**src/rtl/mod_down_counter.sv**
```systemverilog
// mod_down_counter: loadable modulo-N down-counter with borrow pulse, periodic or one-shot.
module mod_down_counter #(
  parameter int WIDTH  = 4,
  parameter int MODULE = 6
) (
  input  logic             clock,
  input  logic             reset,
  input  logic [WIDTH-1:0] in,
  input  logic             load,
  input  logic             en,
  input  logic             oneshot,
  output logic [WIDTH-1:0] cnt,
  output logic             borrow,
  output logic             running
);
  typedef enum logic {IDLE, RUN} state_t;
  localparam logic [WIDTH-1:0] MAX = WIDTH'(MODULE - 1);
  state_t state;
  logic [WIDTH-1:0] load_val;
  logic zero, expire;
  // Unsigned compare widened by one bit so MODULE == 2**WIDTH never clamps.
  assign load_val = ({1'b0, in} < (WIDTH+1)'(MODULE)) ? in : MAX;
  assign zero = cnt == '0;
  assign expire = zero && oneshot;
  always_ff @(posedge clock or negedge reset) begin
    if (!reset) begin
      cnt     <= '0;
      borrow  <= 1'b0;
      running <= 1'b0;
      state   <= IDLE;
    end else if (load) begin
      cnt     <= load_val;
      borrow  <= 1'b0;
      running <= 1'b1;
      state   <= RUN;
    end else if (state == RUN && en) begin
      cnt     <= zero ? (oneshot ? '0 : MAX) : cnt - 1'b1;
      borrow  <= zero;
      running <= !expire;
      state   <= expire ? IDLE : RUN;
    end else begin
      borrow  <= 1'b0;
    end
  end
endmodule
```
**config.mk**
```make
export PLATFORM = ihp-sg13g2
export DESIGN_NAME = mod_down_counter
export DESIGN_NICKNAME = d
export VERILOG_FILES = /design/src/rtl/mod_down_counter.sv
export SDC_FILE = /design/constraint.sdc
export NUM_CORES = 1
export LEC_CHECK = 0
export BUFFER_PORTS_ARGS = -buffer_cell sg13g2_buf_2
export CAP_MARGIN = 20
export CORE_AREA = 30 30 93 96
export DETAILED_ROUTE_END_ITERATION = 6
export DIE_AREA = 0 0 123 126
export PLACE_DENSITY = 0.38
export SLEW_MARGIN = 40
export SYNTH_ARGS = -nofsm -noshare
export SYNTH_HDL_FRONTEND = slang
export SYNTH_SLANG_ARGS = --single-unit
```
**constraint.sdc**
```tcl
create_clock -name clock -period 0.8 [get_ports clock]
set_input_delay 0.2 -clock clock [delete_from_list [all_inputs] [get_ports clock]]
set_output_delay 0.2 -clock clock [all_outputs]
set_load 0.05 [all_outputs]
```
==> results.md, run 1 <==
- Run status: completed
- Synth-to-layout area growth: 35.6%
- Final GP Congestion: 0.499
- Largest net degree at the start of global routing: 7
- Least-Margin Pin Slew: 143 ps
- Root buf cell: buf_2
- Vias/cell: 5.55
- CTS tree: done
- Post-synthesis cell type count: 18
- Crit path max fanout: 5
- Tot GR Track Use: 1.55%
- N_diodes: 0
- Sequential cell area fraction in the yosys report: 51.4%
- Synth top area share: 51.4%
- First-pass GRT wire length: 2.40 mm
- Worst Setup End Kind: register
- Critical path launch point type: register
- # rows: 17
- Critical path arrival: 790 ps
- Count leader, synth: dfrbpq_1
- Synth cell count leaders: dfrbpq_1, nand3_1, nand2_1, nor2_1, nor3_1
- Worst min path class: input port to register
- Share of cells above drive strength 1: 39.3%
- Hold WS: 236 ps
- Post-route ant nets: 0
- Setup violators final: 0
- Tap Cells: 0
- Final hold viol count: 0
- Synth Register Bits: 6
- Synth area leaders: dfrbpq_1, nand3_1, nor3_1, a21o_1, and3_1
- P_leak: 204 nW
- Die Footprint: 15500 um^2
- Iteration-0 DRC Markers: 15
- Required @ worst endpoint: 820 ps
- Rel. slew slack: 94.3%
- Number of global-route vias before repair: 329
- Reg clk slew, reported paths: 40 ps
- Overflow after GRT: 0
- Max-cap viol count: 0
- Fmax: 1.31 GHz
- IO buf count: 14
- Maximum VDD drop: 1580 uV
- Avg Cell Area, Syn: 16.8 um^2
- Syn Nets: 43
- Initial antenna violation count: 0
- Max-fanout violation count: 0
- Die Ht: 126 um
- Worst Skew: 0.278 ps
- Initial Utilization: 14.3%
- CTS buffer count: 3
- Slew Limit Fails: 0
- Synth area leader: dfrbpq_1
- Critical path class: register to register
- WL per Instance: 30.2 um
- Sink Count: 6
- CTS H-tree lvls: 1
- DRC: 0
- Final WL: 1.69 mm
- IO Pins: 15
- PwrDens: 909 nW/um^2
- Die X: 123 um
- Longest Clk Path Bufs: 2
- Clock Latency Late Sink: 140 ps
- Ys flop type: dfrbpq_1
- Pwr Total: 0.704 mW
- Via count: 311
- Period utilization: 95.3%
- Mapped Area: 572 um^2
- Synth Warn #: 1
- Drt pass-1 iters: 3
- Setup TNS: 0 ps
- Layout Nets: 67
- CTS Hold Bufs: 0
- Fillcell total: 299
- CORE AREA: 4010 um^2
- Synth Instances: 34
- Fin crit period: 762 ps
## cell families (layout without fill, tap and decap cells)
logic type / after synthesis / after routing / share of synthesized area, %
compound gates: 6 / 6 / 12.1
buf+inv: 1 / 23 / 0.952
flops: 6 / 6 / 51.4
simple gates: 21 / 21 / 35.6
## per-stage QoR
stage | cell area, um^2 | worst slack (ps) | std cells | utilization (%)
finish | 775 | 37.9 | 56 | 19.3
global route | 775 | -10.5 | 56 | 19.3
CTS | 751 | 1.83 | 54 | 18.7
detailed placement | 724 | -4.71 | 51 | 18.1
global placement | 724 | -31.4 | 51 | 18.1
floorplan | 575 | 20.3 | 34 | -
## report_power, final
group          total, mW  internal [mW]  switching, mW
Sequential         0.444          0.423         0.0204
Clock              0.141         0.0736         0.0672
Combinational      0.120         0.0478         0.0718
Total              0.704          0.545          0.159
## metal layers
metal / wire, um / GRT usage (%)
Metal5: 0 / 0
Metal4: 0 / 0
Metal3: 751 / 2.50
Metal2: 938 / 3.88
## worst paths after layout
check	startpoint	cells past startpoint	endpoint	slack, ps
max in group asynchronous	reset	1	borrow	490
min	in[1]	3	cnt[0]	240
max reg2reg	cnt[0]	3	cnt[1]	40
min in group asynchronous	reset	1	cnt[0]	290
max	cnt[0]	3	cnt[1]	40
min reg2reg	running	1	running	350
## registers in the layout (all words and copies together) (netlist names)
| signal | count |
|---|---|
| running | 1 |
| borrow | 1 |
| cnt | 4 |
## cells in the final DEF, fill, tap and decap left out, drive strengths merged
| master | instances |
|---|---|
| nand2b | 1 |
| inv | 1 |
| nand3 | 4 |
| buf | 22 |
| nand3b | 1 |
| a21oi | 1 |
| nor2 | 3 |
| o21ai | 1 |
| nor2b | 1 |
| dfrbpq | 6 |
| a21o | 2 |
| and2 | 1 |
| nor3 | 4 |
| a221oi | 1 |
| nand2 | 3 |
| or4 | 1 |
| a22oi | 1 |
| and3 | 2 |
## what timing repair did
item,in CTS,in global routing
gates resized for setup,0,3
endpoints found under the setup margin,0,4
setup buffers,0,2
## worst max-delay path, stage by stage (launching register included)
cell and delay [ps]:
dfrbpq_2 200, nand3b_1 170, or4_1 220, nand3_1 50
## area by class of cell
class,instances,area [um^2],area share [%]
clock buffers,3,27.2,3.51
repair buffers,19,169,21.8
multi-input cells,27,272,35.1
inverters,1,5.44,0.703
flip-flops and latches,6,301,38.9
Note: power is estimated with default switching activity, not from simulation.
==> run 2: changes to the inputs <==
--- a/config.mk
+++ b/config.mk
@@ -5,12 +5,13 @@
 export SDC_FILE = /design/constraint.sdc
 export NUM_CORES = 1
 export LEC_CHECK = 0
-export BUFFER_PORTS_ARGS = -buffer_cell sg13g2_buf_2
 export CAP_MARGIN = 20
 export CORE_AREA = 30 30 93 96
 export DETAILED_ROUTE_END_ITERATION = 6
 export DIE_AREA = 0 0 123 126
-export PLACE_DENSITY = 0.38
+export DONT_BUFFER_PORTS = 1
+export MAX_ROUTING_LAYER = Metal4
+export PLACE_DENSITY = 0.34
 export SLEW_MARGIN = 40
 export SYNTH_ARGS = -nofsm -noshare
 export SYNTH_HDL_FRONTEND = slang
==> run 2 against run 1 <==
Effect of this change: maximum frequency increased by 0.75%; final cell count decreased by 25%; critical path depth decreased by 2; largest cell class unchanged; clock-buffer cell count unchanged; clock power about the same; via count decreased by 10%; die area unchanged; clock skew increased by 9.1 ps; flip-flop and latch count unchanged.
==> results.md, run 2 (same netlist as run 1, synthesis figures left out) <==
- Initial Utilization: 14.3% (unchanged)
- CTS tree: done (unchanged)
- Max FFs per register: 4 (unchanged)
- Worst min path class: input port to register (unchanged)
- PwrDens: 1030 nW/um^2 (was 909 nW/um^2)
- Ordered list of cells on the worst path: buf_4 (was nand3b_1, or4_1, nand3_1)
- WL Metal3: 891 um (was 751 um)
- Commonest non-fill, non-tap cell in the layout: buf_2 (unchanged)
- Slowest cell on the critical path: dfrbpq_1 (was or4_1)
- Maximum VDD drop: 2570 uV (was 1580 uV)
- Iteration-0 DRC Markers: 11 (was 15)
- Top flop regs: cnt x4, borrow x1, running x1 (unchanged)
- Largest Register: cnt (unchanged)
- CTS H-tree lvls: 1 (unchanged)
- Number of global-route vias before repair: 298 (was 329)
- Delay-heaviest family, CP: flip-flops (was simple AND/OR/NAND/NOR gates)
- Clock share of power: 20.9% (was 20.0%)
- Sw Share: 21.4% (was 22.6%)
- Critical path launch point type: register (unchanged)
- Reg clk slew, reported paths: 30 ps (was 40 ps)
- Least-Margin Pin Slew: 223 ps (was 143 ps)
- Seq pwr share: 65.4% (was 63.0%)
- Via count: 279 (was 311)
- Metal2 WL: 613 um (was 938 um)
- CP bufs+invs: 1 (was 0)
- Drt pass-1 iters: 2 (was 3)
- Crit-path max cell delay: 250 ps (was 220 ps)
- Run status: completed (unchanged)
- Critical path arrival: 560 ps (was 790 ps)
- Most frequent cells in the layout: buf_2, nand3_1 (was buf_2, buf_1, nand3_1, dfrbpq_2)
- Combinational share of power: 13.7% (was 17.0%)
- Die Footprint: 15500 um^2 (unchanged)
- RSZ-0062 raised after global routing: no
- WL per Instance: 35.8 um (was 30.2 um)
- P_leak: 211 nW (was 204 nW)
- Final WL: 1.51 mm (was 1.69 mm)
- Final core utilization: 16.4% (was 19.3%)
- Crit path max fanout: 6 (was 5)
- Pint: 0.531 mW (was 0.545 mW)
- R2r setup slk: 70 ps (was 40 ps)
- Tot GR Track Use: 2.02% (was 1.55%)
- Setup violators final: 0 (unchanged)
- Initial antenna violation count: 0 (unchanged)
- Overflow after GRT: 0 (unchanged)
- # rows: 17 (unchanged)
- Metal4 wire len: 0 um (unchanged)
- First-pass GRT wire length: 2.19 mm (was 2.40 mm)
- Sink Count: 6 (unchanged)
- Post-route ant nets: 0 (unchanged)
- Slew Limit Fails: 0 (unchanged)
- Die X: 123 um (unchanged)
- Setup TNS: 0 ps (unchanged)
- Clock Latency Late Sink: 150 ps (was 140 ps)
- Synth-to-layout area growth: 15.2% (was 35.6%)
- Final hold viol count: 0 (unchanged)
- IO buf count: 0 (was 14)
- Root buf cell: buf_2 (unchanged)
- Max-fanout violation count: 0 (unchanged)
- Required @ worst endpoint: 600 ps (was 820 ps)
- Rel. slew slack: 91.1% (was 94.3%)
- Share of cells above drive strength 1: 26.2% (was 39.3%)
- Largest net degree at the start of global routing: 9 (was 7)
- Worst Setup End Kind: output pin (was register)
- Critical path class: register to output pin (was register to register)
- Fmax: 1.32 GHz (was 1.31 GHz)
- DRC: 0 (unchanged)
- Vias/cell: 6.64 (was 5.55)
- Layout Nets: 53 (was 67)
- Switch Pwr: 0.144 mW (was 0.159 mW)
- CORE AREA: 4010 um^2 (unchanged)
- N_diodes: 0 (unchanged)
- IO Pins: 15 (unchanged)
- HPWL after DPL: 1.29 mm
- Final GP Congestion: 0.625 (was 0.499)
- Die Ht: 126 um (unchanged)
- Tap Cells: 0 (unchanged)
- Period utilization: 94.6% (was 95.3%)
- Worst Skew: 9.36 ps (was 0.278 ps)
- CTS buffer count: 3 (unchanged)
- Fin crit period: 756 ps (was 762 ps)
- Longest Clk Path Bufs: 2 (unchanged)
- Max-cap viol count: 0 (unchanged)
## run 2: cell types whose count changed in the layout (fill, tap and decap cells not counted), sizes merged
| cell | before | now |
|---|---|---|
| buf | 22 | 8 |
## run 2: area by class of cell
type	instances	area (um^2)
Clock buffer	3	27.2
Fill cell	295	3350
Multi-Input combinational cell	27	272
Inverter	1	5.44
Sequential cell	6	299
Timing Repair Buffer	5	54.4
## run 2: power by group through the flow
stage	Combinational, mW	Sequential [mW]	Clock (mW)
floorplan	0.0341	0.472	0
global placement	0.0865	0.445	0
detailed placement	0.0845	0.445	0
CTS	0.0874	0.441	0.144
global route	0.0995	0.446	0.154
finish	0.0924	0.442	0.141
## run 2: path summary, 6_finish.rpt
check	start	to	depth (start not counted)
hold / removal	load	borrow	1
setup / recovery	cnt[2]	cnt[2]	1
max in group asynchronous	reset	cnt[2]	0
min in group asynchronous	reset	cnt[3]	0
hold reg to reg	cnt[3]	borrow	1
setup reg to reg	cnt[0]	cnt[1]	3
## run 2: timing repair
| action | 4_1_cts | 5_1_grt |
|---|---|---|
| hold buffers | 0 | 0 |
| cloned | 0 | 0 |
| endpoints found under the setup margin | 3 | 3 |
| gates resized for setup | 3 | 4 |
| setup buffers | 0 | 0 |
## run 2: per-stage QoR
stage	worst slack, ps	area [um^2]	hold WS, ps	std cells	total power [mW]
after CTS	5.36	644	118	42	0.672
after global placement	94.1	611	267	39	0.531
after floorplan	20.3	575	258	34	0.506
final	43.6	659	120	42	0.676
after detailed placement	87.0	611	267	39	0.530
after global routing	5.98	659	111	42	0.699
## run 2: metal layers
metal	part of all wire, %	GRT usage (%)
Metal4	0	0
Metal3	59	3.08
Metal2	41	2.63
Metal5	0	-
==> run 3: changes to the inputs <==
--- a/config.mk
+++ b/config.mk
@@ -5,13 +5,15 @@
 export SDC_FILE = /design/constraint.sdc
 export NUM_CORES = 1
 export LEC_CHECK = 0
+export ABC_AREA = 1
 export CAP_MARGIN = 20
 export CORE_AREA = 30 30 93 96
 export DETAILED_ROUTE_END_ITERATION = 6
 export DIE_AREA = 0 0 123 126
 export DONT_BUFFER_PORTS = 1
+export GPL_TIMING_DRIVEN = 0
 export MAX_ROUTING_LAYER = Metal4
-export PLACE_DENSITY = 0.34
+export PLACE_DENSITY = 0.36
 export SLEW_MARGIN = 40
 export SYNTH_ARGS = -nofsm -noshare
 export SYNTH_HDL_FRONTEND = slang
==> run 3 against run 2 <==
Effect of this change: final cell count grew 33%; first-iteration DRC count shrank 36%; register-to-register slack lost 60 ps; hold slack lost 12 ps; non-clock buffer count shrank 1; total power grew 26%; via count grew 5.0%; global-route usage grew 0.081 points; sequential share of layout area shrank 4.6 points; design area grew 13%; largest power group unchanged.
==> results.md, run 3 <==
- Run status: completed (unchanged)
- Synth-to-layout area growth: 12.1% (was 15.2%)
- XOR/XNOR Fraction of Synth Area: 2.19% (was 0%)
- Pwr Total: 0.853 mW (was 0.676 mW)
- Combinational share of power: 15.3% (was 13.7%)
- R2r setup slk: 6 ps (was 70 ps)
- Setup violators final: 0 (unchanged)
- Slew Limit Fails: 0 (unchanged)
- Avg Cell Area, Syn: 13.8 um^2 (was 16.8 um^2)
- Critical path launch point type: register (unchanged)
- Syn Nets: 57 (was 43)
- First-pass GRT wire length: 2.36 mm (was 2.19 mm)
- Initial Utilization: 16.5% (was 14.3%)
- IO Pins: 15 (unchanged)
- Ys flop type: dfrbpq_1 (unchanged)
- Setup slack after layout: 5.67 ps (was 43.6 ps)
- Sequential cell area fraction in the yosys report: 44.4% (was 51.4%)
- CTS tree: done (unchanged)
- Critical path arrival: 830 ps (was 560 ps)
- Fillcell total: 300 (was 295)
- Pint: 0.611 mW (was 0.531 mW)
- Largest net degree at the start of global routing: 8 (was 9)
- Overflow after GRT: 0 (unchanged)
- N_diodes: 0 (unchanged)
- Commonest non-fill, non-tap cell in the layout: nand2_1 (was buf_2)
- # rows: 17 (unchanged)
- Synth area leaders: dfrbpq_1, nand2_1, nand2_2, nor2_1, nor2_2 (was dfrbpq_1, nand3_1, nor3_1, a21o_1, and3_1)
- WL per Instance: 27.8 um (was 35.8 um)
- Dpl ws: -131 ps (was 87.0 ps)
- Clock share of power: 19.4% (was 20.9%)
- Max-cap viol count: 0 (unchanged)
- Mapped Area: 662 um^2 (was 572 um^2)
- Initial antenna violation count: 0 (unchanged)
- Drt pass-1 iters: 4 (was 2)
- Synth area leader: dfrbpq_1 (unchanged)
- WL Metal3: 795 um (was 891 um)
- RSZ-0062 raised after global routing: yes (was no)
- Top flop regs: cnt x4, borrow x1, running x1 (unchanged)
- Final Cell Area: 742 um^2 (was 659 um^2)
- Worst Setup End Kind: register (was output pin)
- Number of global-route vias before repair: 340 (was 298)
- Placed cells: 48 (was 39)
- CTS H-tree lvls: 1 (unchanged)
- Largest family of logic cells by synthesized area: simple AND/OR/NAND/NOR gates (unchanged)
- Metal4 wire len: 0 um (unchanged)
- Switch Pwr: 0.241 mW (was 0.144 mW)
- Most frequent cells in the layout: nand2_1, nor2_1, buf_1, dfrbpq_2 (was buf_2, nand3_1)
- Final WL: 1.56 mm (was 1.51 mm)
- Critical path class: register to register (was register to output pin)
- Final GP Congestion: 0.614 (was 0.625)
- Synth Register Bits: 6 (unchanged)
- Metal2 WL: 761 um (was 613 um)
- Required @ worst endpoint: 840 ps (was 600 ps)
- Least-Margin Pin Slew: 221 ps (was 223 ps)
- Max FFs per register: 4 (unchanged)
- Synth cell count leaders: nand2_1, dfrbpq_1, nor2_1 (was dfrbpq_1, nand3_1, nand2_1, nor2_1, nor3_1)
- Die Ht: 126 um (unchanged)
- Synth Instances: 48 (was 34)
- PwrDens: 1150 nW/um^2 (was 1030 nW/um^2)
- Worst Skew: 2.41 ps (was 9.36 ps)
- Fmax: 1.26 GHz (was 1.32 GHz)
- Maximum VDD drop: 6830 uV (was 2570 uV)
- Simple-gate portion of the synthesized area: 46.3% (was 35.6%)
- Fin crit period: 794 ps (was 756 ps)
- Reg clk slew, reported paths: 50 ps (was 30 ps)
- Max-fanout violation count: 0 (unchanged)
- Final hold viol count: 0 (unchanged)
- Share of cells above drive strength 1: 33.9% (was 26.2%)
- Root buf cell: buf_2 (unchanged)
- CORE AREA: 4010 um^2 (unchanged)
- Post-route ant nets: 0 (unchanged)
- Synth Warn #: 1 (unchanged)
- Post-synthesis mux area share: 0% (unchanged)
- Largest Register: cnt (unchanged)
- Tot GR Track Use: 2.10% (was 2.02%)
- Die Footprint: 15500 um^2 (unchanged)
- P_leak: 205 nW (was 211 nW)
- Layout Nets: 66 (was 53)
- Clock Latency Late Sink: 150 ps (about the same)
- Post-synthesis cell type count: 17 (was 18)
- Non-Filler Instances: 56 (was 42)
- Vias/cell: 5.23 (was 6.64)
- Sink Count: 6 (unchanged)
- Rel. slew slack: 91.2% (was 91.1%)
- DRC: 0 (unchanged)
- Count leader, synth: nand2_1 (was dfrbpq_1)
- Crit path max fanout: 5 (was 6)
- Compound-Gate Fraction of Synth Area: 2.74% (was 12.1%)
- CTS buffer count: 3 (unchanged)
- HPWL after DPL: 1.31 mm (was 1.29 mm)
- Longest Clk Path Bufs: 2 (unchanged)
- Tap Cells: 0 (unchanged)
- Synth top area share: 44.4% (was 51.4%)
- Worst min path class: input port to register (unchanged)
- IO buf count: 0 (unchanged)
- Via count: 293 (was 279)
- Seq pwr share: 65.3% (was 65.4%)
- Period utilization: 99.3% (was 94.6%)
- Die X: 123 um (unchanged)
- Iteration-0 DRC Markers: 7 (was 11)
- DP Area: 664 um^2 (was 611 um^2)
- Sw Share: 28.3% (was 21.4%)
[run 3: repair_timing]
item | in CTS | in global routing
setup endpoints to repair | 6 | 3
gates cloned | 0 | 0
gates resized for setup | 5 | 1
hold buffers | 0 | 0
setup buffers | 3 | 1
endpoints found under the hold margin | 0 | 0
pin swaps | 4 | 3
[run 3: metrics by stage]
step	utilization [%]	TNS (ps)	hold WS [ps]
after global placement	16.6	-353	263
after detailed placement	16.6	-405	265
final	18.5	0	108
after floorplan	-	0	258
after CTS	18.2	-1.11	102
after global routing	18.5	-202	94.2
[run 3: path summary, 6_finish.rpt]
check	start	end	cells past startpoint
setup / recovery	cnt[0]	cnt[2]	7
hold / removal	load	cnt[3]	1
setup reg to reg	cnt[0]	cnt[2]	7
hold reg to reg	cnt[3]	borrow	1
max in group asynchronous	reset	cnt[1]	0
min in group asynchronous	reset	cnt[2]	0
[run 3: logic make-up (layout without fill, tap and decap cells)]
family,count (synthesis),count (layout)
AOI/OAI and AO/OA,2,2
xor gates and xnor gates,1,1
buffers and inverters,4,12
DFF,6,6
and+or+nand+nor,35,35
[run 3: layout make-up]
| cell class | instances | area [um^2] | share of cell area, % |
|---|---|---|---|
| clock buffer | 4 | 34.5 | 4.65 |
| inverter | 4 | 32.7 | 4.40 |
| multi-input combinational | 38 | 343 | 46.2 |
| sequential | 6 | 303 | 40.8 |
| timing repair buffer | 4 | 29.0 | 3.91 |
[run 3: metal layers]
layer / track usage (%) / vias to the layer above / share of wire, %
Metal5: - / - / 0
Metal4: 0 / 0 / 0
Metal3: 2.61 / 0 / 51
Metal2: 3.53 / 121 / 49
Metal1: - / 172 / -
[run 3: critical path, cell delays in order, from the launching register on]
cell	delay, ps
dfrbpq_2	270
nor2_2	110
buf_1	90
nor2_1	30
nor2_1	50
nand2_1	50
nand2_1	40
nand2_1	40
[run 3: power groups by stage]
stage	sequential [mW]	combinational [mW]	clock, mW
final	0.557	0.131	0.165
after global routing	0.566	0.152	0.189
after CTS	0.562	0.129	0.176
after detailed placement	0.560	0.116	0
after global placement	0.560	0.114	0
after floorplan	0.544	0.0999	0
